`src/rtl/shared_adder_arbiter.sv`:
```
// Round-robin arbiter sharing one WIDTH-bit adder between NREQ valid/ready requesters.
// Optional build macro SHARED_ADDER_SAT_EN makes the sum saturate to all ones on carry-out.
module shared_adder_arbiter #(
    parameter int NREQ  = 4,
    parameter int WIDTH = 8,
    parameter int IDW   = $clog2(NREQ)
) (
    input  logic                    clk,
    input  logic                    rst_n,
    input  logic                    ena,
    input  logic [NREQ-1:0]         req_valid,
    output logic [NREQ-1:0]         req_ready,
    input  logic [NREQ*WIDTH-1:0]   req_a,
    input  logic [NREQ*WIDTH-1:0]   req_b,
    output logic                    rsp_valid,
    input  logic                    rsp_ready,
    output logic [WIDTH-1:0]        rsp_sum,
    output logic                    rsp_carry,
    output logic [IDW-1:0]          rsp_id,
    output logic                    busy,
    output logic [15:0]             op_count
);

    typedef enum logic {IDLE = 1'b0, RESP = 1'b1} state_t;

    state_t           state, state_nxt;
    logic [IDW-1:0]   rr_ptr, ptr_nxt, gnt_id_p0, id_p1;
    logic             gnt_found_p0, grant_p0, accept;
    logic [WIDTH-1:0] a_p0, b_p0, sum_p1;
    logic [WIDTH:0]   sum_full_p0;
    logic             carry_p1;
    logic [15:0]      op_count_q;

    function automatic logic [WIDTH-1:0] sat_sum(input logic [WIDTH:0] full);
`ifdef SHARED_ADDER_SAT_EN
        sat_sum = full[WIDTH] ? {WIDTH{1'b1}} : full[WIDTH-1:0];
`else
        sat_sum = full[WIDTH-1:0];
`endif
    endfunction

    function automatic logic [15:0] sat_inc16(input logic [15:0] cnt);
        sat_inc16 = (cnt == 16'hFFFF) ? cnt : cnt + 16'd1;
    endfunction

    // p0: round-robin search from rr_ptr, operand mux and add
    always_comb begin
        logic [IDW:0]   idx;
        logic [IDW-1:0] cand;
        gnt_found_p0 = 1'b0;
        gnt_id_p0    = '0;
        for (int k = 0; k < NREQ; k++) begin
            idx = {1'b0, rr_ptr} + (IDW+1)'(k);
            if (idx >= (IDW+1)'(NREQ)) idx = idx - (IDW+1)'(NREQ);
            cand = idx[IDW-1:0];
            if (!gnt_found_p0 && req_valid[cand]) begin
                gnt_found_p0 = 1'b1;
                gnt_id_p0    = cand;
            end
        end
    end

    always_comb begin
        a_p0 = '0;
        b_p0 = '0;
        for (int i = 0; i < NREQ; i++) begin
            if (gnt_id_p0 == IDW'(i)) begin
                a_p0 = req_a[i*WIDTH +: WIDTH];
                b_p0 = req_b[i*WIDTH +: WIDTH];
            end
        end
    end

    assign sum_full_p0 = {1'b0, a_p0} + {1'b0, b_p0};
    assign grant_p0    = (state == IDLE) && ena && gnt_found_p0;
    assign req_ready   = grant_p0 ? (NREQ'(1) << gnt_id_p0) : '0;
    assign accept      = (state == RESP) && rsp_ready;
    assign ptr_nxt     = (id_p1 == IDW'(NREQ-1)) ? '0 : id_p1 + 1'b1;

    always_comb begin
        state_nxt = state;
        case (state)
            IDLE: if (grant_p0) state_nxt = RESP;
            RESP: if (rsp_ready) state_nxt = IDLE;
            default: state_nxt = IDLE;
        endcase
    end

    always_ff @(posedge clk or negedge rst_n) begin
        if (!rst_n) state <= IDLE;
        else        state <= state_nxt;
    end

    // p1: registered response, held until accepted
    always_ff @(posedge clk or negedge rst_n) begin
        if (!rst_n) begin
            sum_p1     <= '0;
            carry_p1   <= 1'b0;
            id_p1      <= '0;
            rr_ptr     <= '0;
            op_count_q <= '0;
        end else begin
            if (grant_p0) begin
                sum_p1   <= sat_sum(sum_full_p0);
                carry_p1 <= sum_full_p0[WIDTH];
                id_p1    <= gnt_id_p0;
            end
            if (accept) begin
                rr_ptr     <= ptr_nxt;
                op_count_q <= sat_inc16(op_count_q);
            end
        end
    end

    assign rsp_valid = (state == RESP);
    assign busy      = (state == RESP);
    assign rsp_sum   = sum_p1;
    assign rsp_carry = carry_p1;
    assign rsp_id    = id_p1;
    assign op_count  = op_count_q;

endmodule

```
`config.mk`:
```
export PLATFORM = asap7
export DESIGN_NAME = shared_adder_arbiter
export DESIGN_NICKNAME = d
export VERILOG_FILES = /design/src/rtl/shared_adder_arbiter.sv
export SDC_FILE = /design/constraint.sdc
export NUM_CORES = 1
export LEC_CHECK = 0
export BUFFER_PORTS_ARGS = -buffer_cell BUFx2_ASAP7_75t_R
export CORE_UTILIZATION = 56
export CORNER = WC
export CTS_CLUSTER_DIAMETER = 5
export DETAILED_ROUTE_END_ITERATION = 7
export GPL_ROUTABILITY_DRIVEN = 1
export GPL_TIMING_DRIVEN = 0
export PLACE_DENSITY_LB_ADDON = 0.05
export SYNTH_ARGS = -nofsm -noshare
export SYNTH_HDL_FRONTEND = slang
export SYNTH_SLANG_ARGS = --single-unit
```
`constraint.sdc`:
```
# times in ps, capacitances in fF
create_clock -name clk -period 1930 [get_ports clk]
set_input_delay 193 -clock clk [delete_from_list [all_inputs] [get_ports clk]]
set_output_delay 193 -clock clk [all_outputs]
set_load 5 [all_outputs]
```
`asap7_excerpts/config.mk`:
```
# From asap7/config.mk (excerpt)
# The design's config.mk overrides what is set with ?=.
export DONT_USE_CELLS          = *x1p*_ASAP7* *xp*_ASAP7*
export DONT_USE_CELLS          += SDF* ICG*
export IO_PLACER_H             ?= M4
export IO_PLACER_V             ?= M5
export PLACE_DENSITY ?= 0.60
export MIN_ROUTING_LAYER       ?= M2
export MIN_CLK_ROUTING_LAYER   ?= M4
export MAX_ROUTING_LAYER       ?= M7
```
`asap7_excerpts/tech.lef`:
```
# From asap7/lef/asap7_tech_1x_201209.lef (excerpt)
LAYER M2
  TYPE ROUTING ;
  DIRECTION HORIZONTAL ;
  WIDTH 0.018 ;
  PITCH 0.045 0.036 ;
END M2
LAYER M3
  TYPE ROUTING ;
  DIRECTION VERTICAL ;
  PITCH 0.036 ;
  WIDTH 0.018 ;
END M3
LAYER M4
  TYPE ROUTING ;
  DIRECTION HORIZONTAL ;
  PITCH 0.048 ;
  WIDTH 0.024 ;
END M4
LAYER M5
  TYPE ROUTING ;
  DIRECTION VERTICAL ;
  PITCH 0.048 ;
  WIDTH 0.024 ;
END M5
LAYER M6
  TYPE ROUTING ;
  DIRECTION HORIZONTAL ;
  PITCH 0.064 ;
  WIDTH 0.032 ;
END M6
LAYER M7
  TYPE ROUTING ;
  DIRECTION VERTICAL ;
  PITCH 0.064 ;
  WIDTH 0.032 ;
  TYPE ROUTING ;
  DIRECTION VERTICAL ;
END M7
# From asap7/lef/asap7sc7p5t_28_R_1x_220121a.lef (excerpt)
SITE asap7sc7p5t
  CLASS CORE ;
  SIZE 0.054 BY 0.270 ;
END asap7sc7p5t
```
`asap7_excerpts/setRC.tcl`:
```
# From asap7/setRC.tcl (excerpt)
# kohm/um and fF/um, for estimates until the routed wires are extracted.
set_layer_rc -layer M2 -resistance 4.62311E-02 -capacitance 1.84542E-01
set_layer_rc -layer M3 -resistance 3.63251E-02 -capacitance 1.53955E-01
set_layer_rc -layer M4 -resistance 2.03083E-02 -capacitance 1.89434E-01
set_layer_rc -layer M5 -resistance 1.93005E-02 -capacitance 1.71593E-01
set_layer_rc -layer M6 -resistance 1.18619E-02 -capacitance 1.76146E-01
set_layer_rc -layer M7 -resistance 1.25311E-02 -capacitance 1.47030E-01
set_wire_rc -signal -resistance 3.23151E-02 -capacitance 1.73323E-01
set_wire_rc -clock -resistance 5.13971E-02 -capacitance 1.44549E-01
```
`asap7_excerpts/cells.lib`:
```
/* An excerpt, not the whole library; the values are those that the flow read. It holds, for a
   selection of cell families, the type with the most instances after synthesis of run 1. It also
   covers part of the worst setup path after synthesis of run 1. Some of that path's arcs have their
   delay table, with only the index points near the path's slews and loads. Of an arc's conditions,
   only those that set its delay on the path are kept. Further tables are examples, with their first
   few index points only. All files have the units and conditions of the first. Everything else is
   left out. */
/* asap7/lib/NLDM/asap7sc7p5t_AO_RVT_SS_nldm_211120.lib.gz */
library (asap7sc7p5t_AO_RVT_SS_nldm_211120) {
  delay_model : table_lookup;
  capacitive_load_unit (1,ff);
  leakage_power_unit : "1pW";
  time_unit : "1ps";
  voltage_unit : "1V";
  nom_temperature : 100;
  nom_voltage : 0.63;
  operating_conditions (PVT_0P63V_100C) {
    process : 1;
    temperature : 100;
    voltage : 0.63;
  }
  lu_table_template (delay_template_7x7_x1) {
    variable_1 : input_net_transition;
    variable_2 : total_output_net_capacitance;
  }
  cell (AO21x1_ASAP7_75t_R) {
    area : 0.08748;
    leakage_power () {
      value : 1595.57;
    }
    pin (Y) {
      direction : output;
      function : "(A1 * A2) + (B)";
    }
    pin (A1) {
      direction : input;
      capacitance : 0.514506;
    }
    pin (A2) {
      direction : input;
      capacitance : 0.528252;
    }
    pin (B) {
      direction : input;
      capacitance : 0.529141;
    }
  }
  cell (AOI211x1_ASAP7_75t_R) {
    area : 0.17496;
    pin (Y) {
      direction : output;
      function : "(!A1 * !B * !C) + (!A2 * !B * !C)";
      timing () {
        related_pin : "A2";
        timing_sense : negative_unate;
        timing_type : combinational;
        cell_fall (delay_template_7x7_x1) {
          index_1 ("20, 40, 80");
          index_2 ("1.44, 2.88, 5.76");
          values ( \
            "31.9977, 44.7883, 70.1771", \
            "38.9052, 51.6994, 76.8489", \
            "51.6039, 65.8534, 91.2087" \
          );
        }
      }
    }
    pin (A1) {
      direction : input;
      capacitance : 0.760731;
    }
    pin (A2) {
      direction : input;
      capacitance : 0.842862;
    }
    pin (B) {
      direction : input;
      capacitance : 0.820116;
    }
    pin (C) {
      direction : input;
      capacitance : 0.904409;
    }
  }
}
/* asap7/lib/NLDM/asap7sc7p5t_INVBUF_RVT_SS_nldm_220122.lib.gz */
library (asap7sc7p5t_INVBUF_RVT_SS_nldm_211120) {
  lu_table_template (delay_template_7x7_x1) {
    variable_1 : input_net_transition;
    variable_2 : total_output_net_capacitance;
  }
  cell (BUFx6f_ASAP7_75t_R) {
    area : 0.1458;
    pin (Y) {
      direction : output;
      function : "A";
      timing () {
        related_pin : "A";
        timing_sense : positive_unate;
        timing_type : combinational;
        cell_fall (delay_template_7x7_x1) {
          index_1 ("10, 20, 40");
          index_2 ("2.88, 5.76");
          values ( \
            "25.3251, 28.6431", \
            "28.8082, 32.1925", \
            "35.6888, 39.0962" \
          );
        }
      }
    }
    pin (A) {
      direction : input;
      capacitance : 1.11924;
    }
  }
  cell (INVx1_ASAP7_75t_R) {
    area : 0.04374;
    leakage_power () {
      value : 707.158;
    }
    pin (Y) {
      direction : output;
      function : "!A";
      timing () {
        related_pin : "A";
        timing_sense : negative_unate;
        timing_type : combinational;
        cell_rise (delay_template_7x7_x1) {
          index_1 ("10, 20, 40, 80");
          index_2 ("0.72, 1.44, 2.88");
          values ( \
            "11.7055, 16.4251, 25.6911", \
            "15.21, 20.0288, 29.3156", \
            "20.1677, 26.8262, 36.9058", \
            "26.7299, 36.0015, 49.924" \
          );
        }
      }
    }
    pin (A) {
      direction : input;
      capacitance : 0.578766;
    }
  }
}
/* asap7/lib/NLDM/asap7sc7p5t_OA_RVT_SS_nldm_211120.lib.gz */
library (asap7sc7p5t_OA_RVT_SS_nldm_211120) {
  lu_table_template (delay_template_7x7_x1) {
    variable_1 : input_net_transition;
    variable_2 : total_output_net_capacitance;
  }
  cell (OA211x2_ASAP7_75t_R) {
    area : 0.11664;
    leakage_power () {
      value : 2244.72;
    }
    pin (Y) {
      direction : output;
      function : "(A1 * B * C) + (A2 * B * C)";
    }
    pin (A1) {
      direction : input;
      capacitance : 0.452518;
    }
    pin (A2) {
      direction : input;
      capacitance : 0.481403;
    }
    pin (B) {
      direction : input;
      capacitance : 0.364942;
    }
    pin (C) {
      direction : input;
      capacitance : 0.375156;
    }
  }
  cell (OAI21x1_ASAP7_75t_R) {
    area : 0.11664;
    pin (Y) {
      direction : output;
      function : "(!A1 * !A2) + (!B)";
      timing () {
        related_pin : "A1";
        timing_sense : negative_unate;
        timing_type : combinational;
        cell_rise (delay_template_7x7_x1) {
          index_1 ("10, 20");
          index_2 ("1.44, 2.88");
          values ( \
            "21.1769, 30.4519", \
            "24.2141, 33.5061" \
          );
        }
      }
    }
    pin (A1) {
      direction : input;
      capacitance : 1.02824;
    }
    pin (A2) {
      direction : input;
      capacitance : 0.874367;
    }
    pin (B) {
      direction : input;
      capacitance : 1.16756;
    }
  }
}
/* asap7/lib/NLDM/asap7sc7p5t_SEQ_RVT_SS_nldm_220123.lib */
library (asap7sc7p5t_SEQ_RVT_SS_nldm_220123) {
  power_lut_template (passive_power_template_7x1) {
    variable_1 : input_transition_time;
  }
  cell (DFFASRHQNx1_ASAP7_75t_R) {
    area : 0.37908;
    leakage_power () {
      value : 4004.39;
    }
    pin (QN) {
      direction : output;
      function : "IQN";
    }
    pin (CLK) {
      direction : input;
      capacitance : 0.433982;
      internal_power () {
        when : "(!D * !RESETN * !SETN * !QN)";
        rise_power (passive_power_template_7x1) {
          index_1 ("5, 10");
          values ( \
            "0.212268, 0.210696" \
          );
        }
      }
    }
    pin (D) {
      direction : input;
      capacitance : 0.527811;
    }
    pin (RESETN) {
      direction : input;
      capacitance : 0.704025;
    }
    pin (SETN) {
      direction : input;
      capacitance : 1.02641;
    }
    ff (IQN,IQNN) {
      clear : "!SETN";
      clocked_on : "CLK";
      next_state : "!D";
      preset : "!RESETN";
    }
  }
}
/* asap7/lib/NLDM/asap7sc7p5t_SIMPLE_RVT_SS_nldm_211120.lib.gz */
library (asap7sc7p5t_SIMPLE_RVT_SS_nldm_211120) {
  lu_table_template (delay_template_7x7_x1) {
    variable_1 : input_net_transition;
    variable_2 : total_output_net_capacitance;
  }
  cell (AND2x2_ASAP7_75t_R) {
    area : 0.08748;
    leakage_power () {
      value : 2258.46;
    }
    pin (Y) {
      direction : output;
      function : "(A * B)";
    }
    pin (A) {
      direction : input;
      capacitance : 0.447496;
    }
    pin (B) {
      direction : input;
      capacitance : 0.490388;
    }
  }
  cell (MAJx2_ASAP7_75t_R) {
    area : 0.13122;
    pin (Y) {
      direction : output;
      function : "(A * B) + (A * C) + (B * C)";
      timing () {
        related_pin : "A";
        timing_sense : positive_unate;
        timing_type : combinational;
        when : "(B * !C)";
        cell_fall (delay_template_7x7_x1) {
          index_1 ("40, 80");
          index_2 ("1.44, 2.88");
          values ( \
            "49.4732, 54.8446", \
            "60.3541, 65.933" \
          );
        }
      }
    }
    pin (A) {
      direction : input;
      capacitance : 0.55588;
    }
    pin (B) {
      direction : input;
      capacitance : 1.04623;
    }
    pin (C) {
      direction : input;
      capacitance : 0.882621;
    }
  }
  cell (OR4x1_ASAP7_75t_R) {
    area : 0.10206;
    pin (Y) {
      direction : output;
      function : "(A) + (B) + (C) + (D)";
      timing () {
        related_pin : "D";
        timing_sense : positive_unate;
        timing_type : combinational;
        cell_fall (delay_template_7x7_x1) {
          index_1 ("40, 80");
          index_2 ("1.44, 2.88, 5.76");
          values ( \
            "69.2171, 79.3043, 96.0238", \
            "74.7798, 84.9038, 101.72" \
          );
        }
      }
    }
    pin (A) {
      direction : input;
      capacitance : 0.553988;
    }
    pin (B) {
      direction : input;
      capacitance : 0.50988;
    }
    pin (C) {
      direction : input;
      capacitance : 0.505853;
    }
    pin (D) {
      direction : input;
      capacitance : 0.524946;
    }
  }
  cell (XNOR2x2_ASAP7_75t_R) {
    area : 0.16038;
    pin (Y) {
      direction : output;
      function : "(A * B) + (!A * !B)";
      timing () {
        related_pin : "A";
        timing_sense : negative_unate;
        timing_type : combinational;
        when : "!B";
        cell_fall (delay_template_7x7_x1) {
          index_1 ("10, 20, 40");
          index_2 ("1.44, 2.88");
          values ( \
            "52.5217, 58.1019", \
            "55.9613, 61.532", \
            "62.1239, 67.681" \
          );
        }
      }
    }
    pin (A) {
      direction : input;
      capacitance : 0.902191;
    }
    pin (B) {
      direction : input;
      capacitance : 0.858791;
    }
  }
}
```
* Cells and area after synthesis of run 1, for the excerpt's cell types
Instances and area:
- INVx1 | count 35, total area 1.531 µm²
- DFFASRHQNx1 | count 30, total area 11.372 µm²
- AO21x1 | count 28, total area 2.449 µm²
- AND2x2 | count 27, total area 2.362 µm²
- OA211x2 | count 25, total area 2.916 µm²
- XNOR2x2 | count 15, total area 2.406 µm²
- AOI211x1 | count 12, total area 2.100 µm²
- OAI21x1 | count 9, total area 1.050 µm²
- MAJx2 | count 5, total area 0.656 µm²
- OR4x1 | count 5, total area 0.510 µm²
- BUFx6f | count 2, total area 0.292 µm²
- types not in the excerpt (27) | count 104, total area 11.460 µm²
- total | count 297, total area 39.104 µm²

* Worst setup path after synthesis of run 1, arc by arc
OpenSTA, ideal clock, no wires.
Start of the path: path type input to register, input arrival 193.0 ps
Arcs:
- INVx1 | arc A -> Y, edge in and out rise -> fall, slew at the input 0.0 ps, fanout 2, load 0.89 fF, arc delay 7.0 ps, arrival at the output 200.0 ps
- OA211x2 | arc C -> Y, edge in and out fall -> fall, slew at the input 10.9 ps, fanout 1, load 1.12 fF, arc delay 55.8 ps, arrival at the output 255.8 ps
- BUFx6f | arc A -> Y, edge in and out fall -> fall, slew at the input 22.9 ps, fanout 8, load 4.29 fF, arc delay 31.5 ps, arrival at the output 287.3 ps
- OAI21x1 | arc A1 -> Y, edge in and out fall -> rise, slew at the input 14.7 ps, fanout 3, load 2.57 fF, arc delay 29.9 ps, arrival at the output 317.2 ps
- BUFx6f | arc A -> Y, edge in and out rise -> rise, slew at the input 53.0 ps, fanout 10, load 8.39 fF, arc delay 42.6 ps, arrival at the output 359.8 ps
- AOI211x1 | arc A2 -> Y, edge in and out rise -> fall, slew at the input 27.1 ps, fanout 2, load 1.48 fF, arc delay 34.8 ps, arrival at the output 394.6 ps
- OR4x1 | arc D -> Y, edge in and out fall -> fall, slew at the input 45.7 ps, fanout 3, load 1.97 fF, arc delay 73.7 ps, arrival at the output 468.3 ps
- INVx1 | arc A -> Y, edge in and out fall -> rise, slew at the input 35.4 ps, fanout 1, load 1.39 fF, arc delay 24.8 ps, arrival at the output 493.1 ps
- FAx1 | arc CI -> CON, edge in and out rise -> fall, slew at the input 29.6 ps, fanout 2, load 1.46 fF, arc delay 34.8 ps, arrival at the output 527.9 ps
- MAJx2 | arc A -> Y, edge in and out fall -> fall, slew at the input 48.1 ps, fanout 2, load 1.33 fF, arc delay 51.3 ps, arrival at the output 579.2 ps
- AO221x1 | arc B2 -> Y, edge in and out fall -> fall, slew at the input 19.0 ps, fanout 2, load 1.40 fF, arc delay 50.6 ps, arrival at the output 629.7 ps
- NAND2x1 | arc A -> Y, edge in and out fall -> rise, slew at the input 26.0 ps, fanout 1, load 0.90 fF, arc delay 23.6 ps, arrival at the output 653.4 ps
- XNOR2x2 | arc A -> Y, edge in and out rise -> fall, slew at the input 26.3 ps, fanout 1, load 0.53 fF, arc delay 54.4 ps, arrival at the output 707.7 ps
- AO21x1 | arc A2 -> Y, edge in and out fall -> fall, slew at the input 14.4 ps, fanout 1, load 0.52 fF, arc delay 29.8 ps, arrival at the output 737.5 ps
End of the path: arrival 737.5 ps, data required time 1918.0 ps, path slack 1180.4 ps

==> results of run 1 <==
-- final cells by class --
cell class              instances  area, um^2
repair buffers                104       7.582
clock buffers                   7      0.5103
clock inverters                 1     0.07290
multi-input cells             211       24.51
well taps                      60       1.750
tie cells                      30       1.312
plain buffers                  19       1.575
fillers                       418       17.07
flip-flops and latches         30       11.37
inverters                      36       1.604
-- layer usage --
layer	up-vias	wire length, um	global-route usage
M1	1286	-	-
M6	0	0	0
M7	-	0	0
M5	0	78	0.05106
M3	173	356	0.1621
M4	64	74	0.03868
M2	1659	307	0.2082
-- logic make-up after synthesis --
kind of cell | share of synthesized area
AO/OA/AOI/OAI | 0.3449
AND/OR/NAND/NOR | 0.1775
buffers and inverters | 0.08128
flip-flops | 0.2908
XOR/XNOR | 0.08240
adder cells (fa/ha/maj) | 0.02200
other | 0.001119
-- placed cells by master (no fill, tap or decap), drive strengths merged, types with 5 or more instances in the layout --
master / instances
BUF: 130
INV: 37
OA211: 25
AOI211: 12
AO211: 5
DFFASRHQN: 30
OR3: 9
MAJ: 5
NAND2: 11
AO21: 29
AOI21: 8
XNOR2: 16
TIEHI: 30
OA21: 12
NOR2: 6
AND2: 27
AND3: 7
OR2: 7
OR4: 6
OAI21: 9
-- worst paths after layout --
| path | from | cells past startpoint | slack [ps] | endpoint |
|---|---|---|---|---|
| worst max-delay path | req_valid[1] | 15 | 1200 | rsp_sum[6] |
| worst min-delay path | rsp_carry | 1 | 82 | rsp_carry |
| worst max register to register | rr_ptr[0] | 13 | 1220 | rsp_sum[6] |
| worst min register to register | rsp_carry | 1 | 82 | rsp_carry |
| max in group asynchronous | rst_n | 1 | 1731 | rsp_sum[5] |
| min in group asynchronous | rst_n | 1 | 143 | op_count[15] |
-- power by group --
| part | internal, uW | leakage [uW] | switching (uW) | total [uW] |
|---|---|---|---|---|
| Clock | 3.01 | 0.00766 | 4.83 | 7.85 |
| Sequential | 19.8 | 0.0728 | 3.76 | 23.6 |
| Combinational | 42.2 | 0.423 | 40.7 | 83.4 |
-- metrics by stage --
stage	power (uW)	util	cell area [um^2]	hold WS (ps)	std cells
5_1_grt	119.4	0.7465	50.29	85.50	498
6_report	114.9	0.7465	50.29	81.80	498
2_1_floorplan	94.66	-	40.37	79.49	326
3_5_place_dp	107.7	0.7379	49.70	82.81	490
3_3_place_gp	107.0	0.7379	49.70	81.96	490
4_1_cts	115.3	0.7465	50.29	81.45	498
-- cells in the mapped netlist (all sizes together) --
cell type and n:
AO211 5, MAJ 5, AND3 7, DFFASRHQN 30, OA211 25, AOI21 8
AND2 27, AOI22 2, NOR2 6, NAND2 11, XOR2 4, INV 36
OR4 6, OR2 7, AO222 1, OAI22 1, FA 1, BUF 19
AOI221 2, AO221 2, XNOR2 16, OAI21 9, OA21 12, AOI211 12
AO21 29, OR3 9, TIEHI 1, AO31 1, OR5 2, NAND3 1
-- flip-flops by register name, indices dropped and copies added (netlist names) --
register	cells
busy	1
op_count	16
rr_ptr	2
rsp_carry	1
rsp_id	2
rsp_sum	8
==> results by group, run 1 <==
Floorplanning
  • IO Pins: 105
  • Die footprint: 107.2 um^2
  • Row count: 30
  • Starting Density: 0.5805
  • Die width: around 10 um
  • DIE HEIGHT: 10.36 um
  • Core footprint: 67.36 um^2

Outcome
  • Status: complete, no violations

STA
  • Period utilisation layout: 0.3783
  • Total negative slack: 0 ps
  • Final hold vios: 0
  • FMAX: 1369 MHz
  • Clock skew: 9.147 ps
  • Slew Viols, Final: 0
  • Final setup viols: 0
  • Post-layout min period: 730.2 ps
  • Slew @ Worst Pin: 200.6 ps
  • Slew margin rel.: 0.3731
  • Worst setup margin: 1200 ps
  • RSZ-0062 raised after global routing: no

Critical path
  • Critical path endpoint category: flip-flop
  • Slowest Stage Delay on Critical Path: approximately 76 ps
  • Worst-path maximum fanout: 10
  • Critical path's slowest cell: OR4x1
  • WP buf/inv: 5
  • CP Launch Type: input pin
  • CP arrival: 797 ps
  • Critical path class: in2reg
  • Worst-path cell chain: BUFx2 > INVx1 > OA211x2 > BUFx6f > OAI21x1 > BUFx6f > AOI211x1 > OR4x1 > INVx1 > FAx1 > MAJx2 > AO221x1 > NAND2x1 > XNOR2x2 > AO21x1
  • Req. time, crit path: 1997 ps
  • CP top delay family: compound AO/OA/AOI/OAI gates

Route
  • Vias: 3182
  • DR pass1 iterations: 3
  • DR iter-0 viols: 46
  • Routed wire per std cell: 1.639 um
  • Drt via density: 6.390
  • Post-route DRC: 0
  • Post-DRT Antenna Nets: 0
  • Final wirelength: 816 um

Clocking
  • # hold bufs at CTS: 0
  • Clk buf depth: 2
  • TritonCTS Buffers: 5
  • CTS tree: built
  • Clock slew at reported path FFs: between 40 and 50 ps
  • Worst-Skew Late Latency: 75 ps
  • # resized after CTS: 0
  • Clock Sinks: 30
  • Clock Tree Root: BUFx2
  • # Post-CTS Setup Buffers: 0
  • H-Tree Depth: 2

Final layout
  • P&R area growth vs syn: 28.60%
  • Fin nets: 510
  • Ant diodes: 0
  • Share of cells above drive strength 1: 0.5479

Pwr
  • Max VDD drop: between 0.6 and 0.7 mV
  • Static leakage: 0.5036 uW
  • PwrDens: ~2300 nW/um^2

Yosys
  • Synth Area per Inst: roughly 0.13 um^2
  • Synth unique cells: 38
  • Yosys top cell by area: DFFASRHQNx1
  • Mapped Cells: about 300
  • Top post-synthesis cells by area: DFFASRHQNx1 29%, OA211x2 7.5%, AO21x1 6.3%
  • Sequential-to-total area share from yosys stat: 0.2908
  • Warnings from Yosys: 1
  • Yosys reg bits: 30
  • Yosys top cell area share: 0.2908
  • Cell Area, Synth: 39.10 um^2

GRT
  • Tot GR Track Use: 0.09286
  • Largest net degree at the start of global routing: 31
  • Aggregate global routing overflow: 0
  • First-pass GRT wire length: about 1.3 mm
  • Vias in the first global route: 3000

Place
  • DP Wirelength: 689 um
  • GPL Wtd Cong: between 0.5 and 0.6
  • Setup WS pre-CTS: 1120 ps
  • IO buf count: 104

Run
  • Max Cap Viol: 0

Min path
  • Hold Path Class: reg2reg
(Power assumes the default switching activity.)
==> run 2: changes to the inputs <==
Settings changed: CORE_UTILIZATION 56 to 47.
Clock period 1930 ps to 590 ps, I/O delays scaled along.
==> run 2 against run 1 <==
The run now ends with setup timing unresolved. Final cell count grew 9.0%. Power grew to 3.6 times the previous value. Setup slack lost 1300 ps. Utilization shrank 7.8 points. Die area grew 15%. Sequential cell count is the same. Hold slack lost 80 ps.
==> results by group, run 2 (synthesized netlist as in run 1, its figures left out) <==
Floorplanning
  • DIE HEIGHT: 11.12 um (was 10.36 um)
  • Die width: 11.12 um (was 10.36 um)
  • Row count: 33 (was 30)
  • Starting Density: 0.4838 (was 0.5805)
  • Die footprint: 123.7 um^2 (was 107.2 um^2)
  • Core footprint: 80.83 um^2 (was 67.36 um^2)
  • IO Pins: 105 (unchanged)

GRT
  • Grt M4 use: 0.03886 (was 0.03868)
  • Tot GR Track Use: 0.08754 (was 0.09286)
  • First-pass GRT wire length: 1.432 mm (was 1.315 mm)
  • Vias in the first global route: 3328 (was 3000)
  • M2 Use GR: 0.1955 (was 0.2082)
  • Aggregate global routing overflow: 0 (unchanged)
  • Grt M3 use: 0.1648 (was 0.1621)
  • GRT Max-Usage Layer: M2 (unchanged)
  • Largest net degree at the start of global routing: 31 (unchanged)

Pwr
  • Part of the power in registers: 0.183 (was 0.206)
  • Max VDD drop: 2.430 mV (was 0.6792 mV)
  • Static leakage: 0.5676 uW (was 0.5036 uW)
  • Switching Fraction: 0.4140 (was 0.4294)
  • PwrDens: 7646 nW/um^2 (was 2284 nW/um^2)
  • Int Power: 241.7 uW (was 65.04 uW)
  • Clock share of power: 0.083 (was 0.068)
  • Comb power frac: 0.734 (was 0.726)
  • Sw power: 171.2 uW (was 49.32 uW)

Run
  • Max Cap Viol: 0 (unchanged)

Critical path
  • Req. time, crit path: 635 ps (was 1997 ps)
  • Critical path endpoint category: flip-flop (unchanged)
  • CP Launch Type: flip-flop (was input pin)
  • Worst-path maximum fanout: 7 (was 10)
  • Slowest Stage Delay on Critical Path: 123 ps (was 76 ps)
  • CP arrival: 704 ps (was 797 ps)
  • Critical path's slowest cell: DFFASRHQNx1 (was OR4x1)
  • Critical path class: reg2reg (was in2reg)
  • Worst-path cell chain: OA211x2 > OAI21x1 > BUFx6f > AOI211x1 > OR4x1 > INVx1 > FAx1 > MAJx2 > AO221x1 > AO21x1 > AND3x1 > OAI22x1 (was BUFx2 > INVx1 > OA211x2 > BUFx6f > OAI21x1 > BUFx6f > AOI211x1 > OR4x1 > INVx1 > FAx1 > MAJx2 > AO221x1 > NAND2x1 > XNOR2x2 > AO21x1)

STA
  • Slew @ Worst Pin: 205.1 ps (was 200.6 ps)
  • Total negative slack: -332.2 ps (was 0 ps)
  • Worst setup margin: -68.74 ps (was 1200 ps)
  • Final hold vios: 0 (unchanged)
  • RSZ-0062 raised after global routing: yes (was no)
  • Slew Viols, Final: 0 (unchanged)
  • Slew margin rel.: 0.3591 (was 0.3731)
  • Post-layout min period: 658.7 ps
  • FMAX: 1518 MHz
  • Period utilisation layout: 1.117
  • Clock skew: 8.236 ps (was 9.147 ps)
  • Final setup viols: 7 (was 0)

Route
  • DR iter-0 viols: 94 (was 46)
  • Routed wire per std cell: 1.657 um (was 1.639 um)
  • Drt via density: 6.379 (was 6.390)
  • Final wirelength: 900 um (was 816 um)
  • Post-DRT Antenna Nets: 0 (unchanged)
  • Vias: 3464 (was 3182)
  • Post-route DRC: 0 (unchanged)
  • DR pass1 iterations: 4 (was 3)

Place
  • GPL Wtd Cong: 0.5780 (was 0.5578)
  • DP Wirelength: 711.6 um (was 689 um)
  • Setup WS pre-CTS: -102.1 ps (was 1120 ps)
  • IO buf count: 104 (unchanged)

Final layout
  • Commonest non-fill, non-tap cell in the layout: BUFx2 (unchanged)
  • Final core occ: 0.6690 (was 0.7465)
  • Share of cells above drive strength 1: 0.6038 (was 0.5479)
  • Most frequent cells in the layout: 153 x BUFx2, 33 x INVx1, 30 x DFFASRHQNx1, 30 x TIEHIx1, 27 x AND2x2 (was 127 x BUFx2, 35 x INVx1, 30 x DFFASRHQNx1, 30 x TIEHIx1, 28 x AO21x1)
  • P&R area growth vs syn: 38.29% (was 28.60%)
  • Ant diodes: 0 (unchanged)
  • Number of flip-flops in the largest register: 16 (unchanged)
  • Fin nets: 549 (was 510)

Clocking
  • Clock Tree Root: BUFx2 (unchanged)
  • Clk buf depth: 2 (unchanged)
  • TritonCTS Buffers: 5 (unchanged)
  • CTS tree: built (unchanged)
  • Clock Sinks: 30 (unchanged)
  • H-Tree Depth: 2 (unchanged)
  • # hold bufs at CTS: 0 (unchanged)
  • Clock slew at reported path FFs: 46 ps (was 43 ps)
  • Worst-Skew Late Latency: 75 ps (about the same)

Outcome
  • Violated checks: setup timing
  • Status: finished, violations left (was complete, no violations)

Min path
  • Hold Path Class: in2reg (was reg2reg)
## run 2: area by class of cell
cell class | instances | area [um^2]
Inverter | 36 | 1.633
Sequential cell | 30 | 11.37
Multi-Input combinational cell | 211 | 24.70
Fill cell | 503 | 26.75
Tap cell | 66 | 1.925
Clock inverter | 1 | 0.08748
Timing Repair Buffer | 145 | 10.75
Tie cell | 30 | 1.312
Buffer | 17 | 1.560
Clock buffer | 7 | 0.7436
## run 2: through the flow
| stage | cells | cell area [um^2] | total power, uW | hold WS [ps] |
|---|---|---|---|---|
| after floorplan | 326 | 40.47 | 309.3 | 30.75 |
| after global placement | 496 | 49.98 | 350.2 | 82.64 |
| after detailed placement | 496 | 49.98 | 352.8 | 86.75 |
| after CTS | 524 | 52.44 | 398.8 | 2.843 |
| after global routing | 543 | 54.08 | 429.8 | 0.8983 |
| final | 543 | 54.08 | 413.5 | 2.273 |
## run 2: per-layer routing
metal  share of wire  wire length, um  up-vias
M1                 -                -     1364
M2              0.35              317     1811
M3              0.47              424      227
M4              0.11              102       62
M5             0.061               55        0
M6                 0                0        0
M7                 0                0        -
## run 2: what timing repair did
| action | CTS | global route |
|---|---|---|
| endpoints found under the setup margin | 12 | 12 |
| resized for setup | 8 | 14 |
| gates cloned | 0 | 0 |
| pin swaps | 16 | 13 |
| endpoints found under the hold margin | 0 | 0 |
| setup buffers | 21 | 21 |
## run 2: worst paths after layout
check / endpoint / cells after the start / slack, ps / start
setup / recovery: rsp_carry / 12 / -69 / rr_ptr[1]
max in group asynchronous: op_count[2] / 1 / 526 / rst_n
setup reg to reg: rsp_carry / 12 / -69 / rr_ptr[1]
hold reg to reg: rsp_carry / 1 / 84 / rsp_carry
min in group asynchronous: rr_ptr[1] / 1 / 10 / rst_n
hold / removal: busy / 2 / 2 / rsp_ready
## run 2: critical path, delay by kind of cell, from the launching register on
| family | cells | cell delay [ps] |
|---|---|---|
| AO/OA/AOI/OAI | 6 | 257 |
| buffers and inverters | 2 | 63 |
| flip-flops | 1 | 123 |
| adder cells (fa/ha/maj) | 2 | 88 |
| AND/OR/NAND/NOR | 2 | 97 |
## run 2: power by group through the flow
stage | registers [uW] | clock network [uW] | logic, uW
final | 75.8 | 34.2 | 303
after global routing | 76.9 | 35.9 | 317
after CTS | 75.8 | 34.5 | 289
after detailed placement | 78.6 | 0 | 274
after global placement | 78.1 | 0 | 272
after floorplan | 76.6 | 0 | 233
